--- src/rtl/toggle_to_pulse_rx.sv ---
// toggle_to_pulse_rx
// Receive end of a toggle-based clock-domain crossing. The incoming toggle
// level is synchronized, each level change becomes a one-cycle pulse, and
// the bundled data word is captured into a small show-ahead FIFO that is
// drained through a valid/ready interface.
module toggle_to_pulse_rx #(
   parameter int DATA_W      = 8,
   parameter int SYNC_STAGES = 2,
   parameter int DEPTH       = 4,
   parameter int CNT_W       = 16
) (
   input  logic              clk,
   input  logic              rst_n,
   input  logic              toggle_in,
   input  logic [DATA_W-1:0] data_in,
   output logic              pulse_out,
   output logic              out_valid,
   output logic [DATA_W-1:0] out_data,
   input  logic              out_ready,
   output logic              overflow,
   output logic [CNT_W-1:0]  event_count
);

   localparam int AW = (DEPTH > 1) ? $clog2(DEPTH) : 1;

   // Two-state controller: INIT absorbs whatever level the toggle already
   // has when reset is released, RUN turns level changes into events.
   localparam logic [0:0] ST_INIT = 1'b0;
   localparam logic [0:0] ST_RUN  = 1'b1;

   // INIT lasts SYNC_STAGES+1 cycles: long enough for the synchronizer to
   // fill and for r_prev to copy the settled level.
   localparam logic [2:0] INIT_LAST = 3'(SYNC_STAGES);

   // Synchronizer and edge detection
   logic [SYNC_STAGES-1:0] r_sync;
   logic                   r_prev;
   logic [0:0]             r_state;
   logic [2:0]             r_init_cnt;

   // Event outputs
   logic                   r_pulse;
   logic [CNT_W-1:0]       r_event_count;
   logic                   r_overflow;

   // FIFO storage and pointers (extra MSB distinguishes full from empty)
   logic [DATA_W-1:0]      r_mem [DEPTH];
   logic [AW:0]            r_wr_ptr;
   logic [AW:0]            r_rd_ptr;
   logic                   r_out_valid;
   logic [DATA_W-1:0]      r_out_data;

   logic                   w_sync_q;
   logic                   w_edge;
   logic                   w_full;
   logic                   w_pop;
   logic                   w_push;
   logic [AW:0]            w_wr_ptr_next;
   logic [AW:0]            w_rd_ptr_next;
   logic                   w_valid_next;
   logic [DATA_W-1:0]      w_head_next;

   // Edge detect, FIFO handshake and next-head selection
   always_comb begin
      w_sync_q      = r_sync[SYNC_STAGES-1];
      w_edge        = (r_state == ST_RUN) && (w_sync_q != r_prev);
      w_full        = (r_wr_ptr[AW] != r_rd_ptr[AW]) &&
                      (r_wr_ptr[AW-1:0] == r_rd_ptr[AW-1:0]);
      w_pop         = r_out_valid && out_ready;
      // A full FIFO still accepts an event when the head leaves this cycle.
      w_push        = w_edge && (!w_full || w_pop);
      w_wr_ptr_next = w_push ? (r_wr_ptr + (AW+1)'(1)) : r_wr_ptr;
      w_rd_ptr_next = w_pop  ? (r_rd_ptr + (AW+1)'(1)) : r_rd_ptr;
      w_valid_next  = (w_wr_ptr_next != w_rd_ptr_next);
      // If the new head is the slot being written right now, bypass the
      // memory so out_data shows the incoming word on the same edge.
      if (w_push && (w_rd_ptr_next == r_wr_ptr)) begin
         w_head_next = data_in;
      end else begin
         w_head_next = r_mem[w_rd_ptr_next[AW-1:0]];
      end
   end

   // Shift the asynchronous toggle through the synchronizer chain
   always_ff @(posedge clk or negedge rst_n) begin
      if (!rst_n) begin
         r_sync <= '0;
      end else begin
         r_sync <= {r_sync[SYNC_STAGES-2:0], toggle_in};
      end
   end

   // Controller: track the synchronized level and leave INIT after settling
   always_ff @(posedge clk or negedge rst_n) begin
      if (!rst_n) begin
         r_state    <= ST_INIT;
         r_init_cnt <= 3'd0;
         r_prev     <= 1'b0;
      end else begin
         r_prev <= w_sync_q;
         if (r_state == ST_INIT) begin
            if (r_init_cnt == INIT_LAST) begin
               r_state <= ST_RUN;
            end else begin
               r_init_cnt <= r_init_cnt + 3'd1;
            end
         end
      end
   end

   // Event pulse, wrapping event counter and sticky overflow flag
   always_ff @(posedge clk or negedge rst_n) begin
      if (!rst_n) begin
         r_pulse       <= 1'b0;
         r_event_count <= '0;
         r_overflow    <= 1'b0;
      end else begin
         r_pulse <= w_edge;
         if (w_edge) begin
            r_event_count <= r_event_count + CNT_W'(1);
         end
         if (w_edge && w_full && !w_pop) begin
            r_overflow <= 1'b1;
         end
      end
   end

   // FIFO pointers and registered show-ahead head word
   always_ff @(posedge clk or negedge rst_n) begin
      if (!rst_n) begin
         r_wr_ptr    <= '0;
         r_rd_ptr    <= '0;
         r_out_valid <= 1'b0;
         r_out_data  <= '0;
      end else begin
         r_wr_ptr    <= w_wr_ptr_next;
         r_rd_ptr    <= w_rd_ptr_next;
         r_out_valid <= w_valid_next;
         if (w_valid_next) begin
            r_out_data <= w_head_next;
         end
      end
   end

   // FIFO storage write; contents need no reset since pointers gate them
   always_ff @(posedge clk) begin
      if (w_push) begin
         r_mem[r_wr_ptr[AW-1:0]] <= data_in;
      end
   end

   assign pulse_out   = r_pulse;
   assign out_valid   = r_out_valid;
   assign out_data    = r_out_data;
   assign overflow    = r_overflow;
   assign event_count = r_event_count;

endmodule
--- config.mk ---
export PLATFORM = ihp-sg13g2
export DESIGN_NAME = toggle_to_pulse_rx
export DESIGN_NICKNAME = d
export VERILOG_FILES = /design/src/rtl/toggle_to_pulse_rx.sv
export SDC_FILE = /design/constraint.sdc
export NUM_CORES = 1
export LEC_CHECK = 0
export BUFFER_PORTS_ARGS = -buffer_cell sg13g2_buf_2
export CAP_MARGIN = 20
export CORE_MARGIN = 24
export CORE_UTILIZATION = 40
export DETAILED_ROUTE_END_ITERATION = 7
export HOLD_SLACK_MARGIN = 0.06
export SYNTH_ARGS = -nofsm -noshare
export SYNTH_HDL_FRONTEND = slang
export SYNTH_SLANG_ARGS = --single-unit
export TNS_END_PERCENT = 50
--- constraint.sdc ---
create_clock -name clk -period 3.6 [get_ports clk]
set_input_delay 0.18 -clock clk [delete_from_list [all_inputs] [get_ports clk]]
set_output_delay 0.18 -clock clk [all_outputs]
set_load 0.02 [all_outputs]
==> report_table.html <==
<table>
<tr><th>Metric</th><th>Value</th></tr>
<tr><th colspan="2">Clocking</th></tr>
<tr><td>Buffers inserted during post-CTS setup optimization</td><td>0</td></tr>
<tr><td>Clock tree from TritonCTS</td><td>done</td></tr>
<tr><td>Clock sink count</td><td>72</td></tr>
<tr><td>Number of buffers between clock root and the deepest sink</td><td>2</td></tr>
<tr><td>Master cell of the clock root buffer</td><td>sg13g2_buf_4</td></tr>
<tr><td>Later-pin clock latency in the skew report</td><td>0.33 ns</td></tr>
<tr><td>Cts bufs inserted</td><td>17</td></tr>
<tr><td>Hold-fix buffers, CTS</td><td>6</td></tr>
<tr><td>Total number of H-tree levels</td><td>4</td></tr>
<tr><td>Clock slew at reported path FFs</td><td>0.03 ns</td></tr>
<tr><td>Cells resized by post-CTS repair</td><td>0</td></tr>
<tr><th colspan="2">STA</th></tr>
<tr><td>Final setup slack of the worst path</td><td>1.72 ns</td></tr>
<tr><td>Setup TNS Final</td><td>0 ns</td></tr>
<tr><td>Slew Viols, Final</td><td>0</td></tr>
<tr><td>Setup repair after global routing missed its margin</td><td>false</td></tr>
<tr><td>Final clock skew</td><td>0.00304 ns</td></tr>
<tr><td>Fmax</td><td>0.532 GHz</td></tr>
<tr><td>Number of max-fanout violations in the final report</td><td>1</td></tr>
<tr><td>Fraction of the cycle the final worst path needs</td><td>52.2%</td></tr>
<tr><td>Post-layout minimum cycle time</td><td>1.88 ns</td></tr>
<tr><td>Setup Viol. Count Final</td><td>0</td></tr>
<tr><td>Worst slack on hold paths</td><td>0.193 ns</td></tr>
<tr><td>Number of hold violations in the final report</td><td>0</td></tr>
<tr><td>Max-slew headroom</td><td>74.9%</td></tr>
<tr><td>Transition time at the pin with the least slew margin</td><td>0.628 ns</td></tr>
<tr><th colspan="2">Yosys</th></tr>
<tr><td>Cell count after synthesis</td><td>223</td></tr>
<tr><td>Avg Inst Size Synth</td><td>26.0 µm²</td></tr>
<tr><td>Fraction of post-synthesis cell area in the top cell type by area</td><td>60.7%</td></tr>
<tr><td>Number of warnings printed during yosys synthesis</td><td>1</td></tr>
<tr><td>Sequential element share of the synthesized area</td><td>60.8%</td></tr>
<tr><td>Count of distinct cell types in the synthesized netlist</td><td>27</td></tr>
<tr><td>Leading register cell type out of synthesis</td><td>sg13g2_dfrbpq_1</td></tr>
<tr><td>Top cell types by occurrence after synthesis</td><td>72 x sg13g2_dfrbpq_1, 41 x sg13g2_mux2_1, 20 x sg13g2_xnor2_1</td></tr>
<tr><td>Most common cell in the synthesized netlist</td><td>sg13g2_dfrbpq_1</td></tr>
<tr><td>Largest cells by area after synthesis</td><td>sg13g2_dfrbpq_1 61%, sg13g2_mux2_1 13%, sg13g2_mux4_1 5.3%</td></tr>
<tr><td>Cell taking the most area after synthesis</td><td>sg13g2_dfrbpq_1</td></tr>
<tr><td>Cell area after technology mapping</td><td>5810 µm²</td></tr>
<tr><td>Yosys reg bits</td><td>72</td></tr>
<tr><th colspan="2">Global route</th></tr>
<tr><td>Pin count of the biggest net entering global routing</td><td>17</td></tr>
<tr><td>Antenna violations before repair</td><td>0</td></tr>
<tr><td>Global-route congestion overflow total</td><td>0</td></tr>
<tr><td>Total routing usage reported by global routing</td><td>4.55%</td></tr>
<tr><td>Wire length of the first global-routing pass</td><td>13,900 µm</td></tr>
<tr><td>Vias in the first global route</td><td>2,084</td></tr>
<tr><th colspan="2">Pwr</th></tr>
<tr><td>Clock network power share</td><td>17.6%</td></tr>
<tr><td>Sw Share</td><td>22.8%</td></tr>
<tr><td>Internal power consumption</td><td>2.45 mW</td></tr>
<tr><td>Combinational group share of total power</td><td>30.0%</td></tr>
<tr><td>Pleak</td><td>497 nW</td></tr>
<tr><td>Cell area power density</td><td>457 nW/µm²</td></tr>
<tr><td>Power, Total</td><td>3.17 mW</td></tr>
<tr><td>Part of the power in registers</td><td>52.4%</td></tr>
<tr><td>Total net switching power</td><td>0.721 mW</td></tr>
<tr><td>Worst IR drop on VDD</td><td>3000 µV</td></tr>
<tr><th colspan="2">Route</th></tr>
<tr><td>DRT Wirelength</td><td>8880 µm</td></tr>
<tr><td>Router iterations before antenna repair</td><td>4</td></tr>
<tr><td>Routed Antenna Nets</td><td>0</td></tr>
<tr><td>Routed length on Metal2</td><td>4750 µm</td></tr>
<tr><td>Vias after detailed routing</td><td>1,865</td></tr>
<tr><td>Number of remaining DRC errors</td><td>0</td></tr>
<tr><td>1st-iter DRT viols</td><td>85</td></tr>
<tr><td>Metal3 WL post-DR</td><td>4090 µm</td></tr>
<tr><td>Sum of Metal4 wire segment lengths after detailed routing</td><td>34 µm</td></tr>
<tr><td>Ratio of routed vias to standard cells</td><td>5.63</td></tr>
<tr><td>Post-detailed-route wirelength per cell</td><td>26.8 µm</td></tr>
<tr><th colspan="2">Die</th></tr>
<tr><td>Die height</td><td>168 µm</td></tr>
<tr><td>Die span in x</td><td>168 µm</td></tr>
<tr><td>Core Footprint</td><td>14,100 µm²</td></tr>
<tr><td># rows</td><td>31</td></tr>
<tr><td>Initial cell density of the core</td><td>41.1%</td></tr>
<tr><td>Well tap count</td><td>0</td></tr>
<tr><td>Number of top-level pins</td><td>39</td></tr>
<tr><td>Floorplan die area</td><td>28,400 µm²</td></tr>
<tr><th colspan="2">Final layout</th></tr>
<tr><td>Area growth, synth to finish</td><td>19.3%</td></tr>
<tr><td>Layout Utilization</td><td>49.1%</td></tr>
<tr><td>Final-stage net count</td><td>337</td></tr>
<tr><td>Post-layout instance count excluding filler cells</td><td>331</td></tr>
<tr><td>Ratio of cells with drive above 1 in the final layout</td><td>19.6%</td></tr>
<tr><td>Total inserted antenna cells</td><td>0</td></tr>
<tr><td>Final cell area excluding filler cells</td><td>6930 µm²</td></tr>
<tr><th colspan="2">Place</th></tr>
<tr><td>GPL Wtd Cong</td><td>0.508</td></tr>
<tr><td>Placed Instances</td><td>296</td></tr>
<tr><td>Worst slack at placement</td><td>1.68 ns</td></tr>
<tr><td>Post-DP HPWL</td><td>6430 µm</td></tr>
<tr><td>Cell area after placement</td><td>6330 µm²</td></tr>
<tr><td>Number of buffers inserted by port buffering</td><td>38</td></tr>
<tr><th colspan="2">Min path</th></tr>
<tr><td>Hold path startpoint</td><td>r_sync[0]</td></tr>
<tr><td>Worst Hold Class</td><td>register to register</td></tr>
<tr><th colspan="2">Critical path</th></tr>
<tr><td>Path type of the worst setup path</td><td>register to register</td></tr>
<tr><td>CP Capture Type</td><td>register</td></tr>
<tr><td>Critical Path, Cell by Cell</td><td>nand2_1, xor2_1, xnor2_1, nor2_1, o21ai_1, a21o_1, buf_1, mux2_1</td></tr>
<tr><td>Critical-path maximum fanout</td><td>8</td></tr>
<tr><td>Crit-path slowest cell</td><td>sg13g2_xor2_1</td></tr>
<tr><td>Critical Path Start Type</td><td>register</td></tr>
<tr><td>Data required time of the critical path</td><td>3.81 ns</td></tr>
<tr><td>CP arrival</td><td>2.09 ns</td></tr>
<tr><td>First element of the critical path</td><td>out_valid</td></tr>
<tr><td>R2R Path Start</td><td>out_valid</td></tr>
<tr><td>Largest stage delay, worst path</td><td>0.49 ns</td></tr>
<tr><th colspan="2">Run status</th></tr>
<tr><td>Failing checks</td><td>fanout limit</td></tr>
<tr><td>Result of the run</td><td>finished with violations</td></tr>
<tr><th colspan="2">Run</th></tr>
<tr><td>Maxcap violations</td><td>0</td></tr>
</table>
[power groups by stage]
stage / Sequential, mW / Combinational [mW] / Clock (mW)
after detailed placement: 1.67 / 0.959 / 0
final: 1.66 / 0.950 / 0.557
after global placement: 1.67 / 0.938 / 0
after floorplan: 1.68 / 0.762 / 0
after global routing: 1.69 / 1.05 / 0.607
after CTS: 1.66 / 0.963 / 0.571
[sequential cells by signal (all words and copies together) (netlist names)]
signal	flops
event_count	16
out_data	8
out_valid	1
overflow	1
pulse_out	1
r_init_cnt	3
r_mem	32
r_prev	1
r_rd_ptr	3
r_state	1
r_sync	2
r_wr_ptr	3
[final cells by class]
cell class,instances,area (µm²)
Sequential cell,72,3530
Inverter,8,45.4
Clock buffer,17,392
Clock inverter,8,43.5
Timing Repair Buffer,59,588
Fill cell,770,7190
Tie cell,32,232
Multi-Input combinational cell,135,2100
[worst paths after layout]
check                               to  slack [ns]  depth (start not counted)
hold reg to reg              r_sync[1]        0.19                          0
hold / removal               r_sync[1]        0.19                          0
min in group asynchronous    pulse_out        0.41                          2
setup / recovery           out_data[5]        1.72                          8
setup reg to reg           out_data[5]        1.72                          8
max in group asynchronous  out_data[3]        2.53                          5
[worst max-delay path: cells and delay by family (launching register included)]
family	cells	cell delay [ns]
compound gates	2	0.29
simple gates	2	0.19
mux	1	0.19
xor+xnor	2	0.69
buf+inv	1	0.19
flops	1	0.20
[cells in the final DEF, fill, tap and decap left out]
| master | netlist | routed |
|---|---|---|
| sg13g2_nand2b_1 | 2 | 2 |
| sg13g2_dlygate4sd3_1 | 0 | 10 |
| sg13g2_nor3_1 | 2 | 2 |
| sg13g2_inv_1 | 7 | 15 |
| sg13g2_nor4_1 | 1 | 1 |
| sg13g2_nor3_2 | 2 | 2 |
| sg13g2_a21oi_1 | 1 | 1 |
| sg13g2_o21ai_1 | 3 | 3 |
| sg13g2_dfrbpq_1 | 72 | 72 |
| sg13g2_or2_1 | 2 | 2 |
| sg13g2_mux2_1 | 41 | 41 |
| sg13g2_a21o_1 | 1 | 1 |
| sg13g2_and3_1 | 1 | 1 |
| sg13g2_and4_1 | 4 | 4 |
| sg13g2_nand2_1 | 10 | 10 |
| sg13g2_buf_8 | 2 | 16 |
| sg13g2_tiehi | 1 | 32 |
| sg13g2_inv_2 | 1 | 1 |
| sg13g2_nor2_1 | 6 | 6 |
| sg13g2_xor2_1 | 12 | 12 |
| sg13g2_mux2_2 | 7 | 7 |
| sg13g2_buf_1 | 2 | 11 |
| sg13g2_mux4_1 | 8 | 8 |
| sg13g2_buf_4 | 0 | 1 |
| sg13g2_nand4_1 | 3 | 3 |
| sg13g2_buf_2 | 2 | 38 |
| sg13g2_xnor2_1 | 20 | 20 |
| sg13g2_nand3_1 | 9 | 9 |
[routing by layer]
metal | up-vias | global-route usage, % | share of wire (%)
Metal5 | - | 0 | 0
Metal4 | 0 | 0 | 0.38
Metal3 | 11 | 7.70 | 46
Metal2 | 832 | 10.8 | 54
Metal1 | 1022 | - | -
[logic make-up (layout without fill, tap and decap cells)]
| family | after synthesis | count (layout) | share of synthesized area [%] |
|---|---|---|---|
| other cells | 1 | 32 | 0.125 |
| simple gates | 42 | 42 | 6.88 |
| xor+xnor | 32 | 32 | 8.00 |
| compound gates | 5 | 5 | 0.844 |
| mux | 56 | 56 | 20.5 |
| flops | 72 | 72 | 60.8 |
| buf+inv | 15 | 92 | 2.94 |
Power figures use the tool's default switching activity.
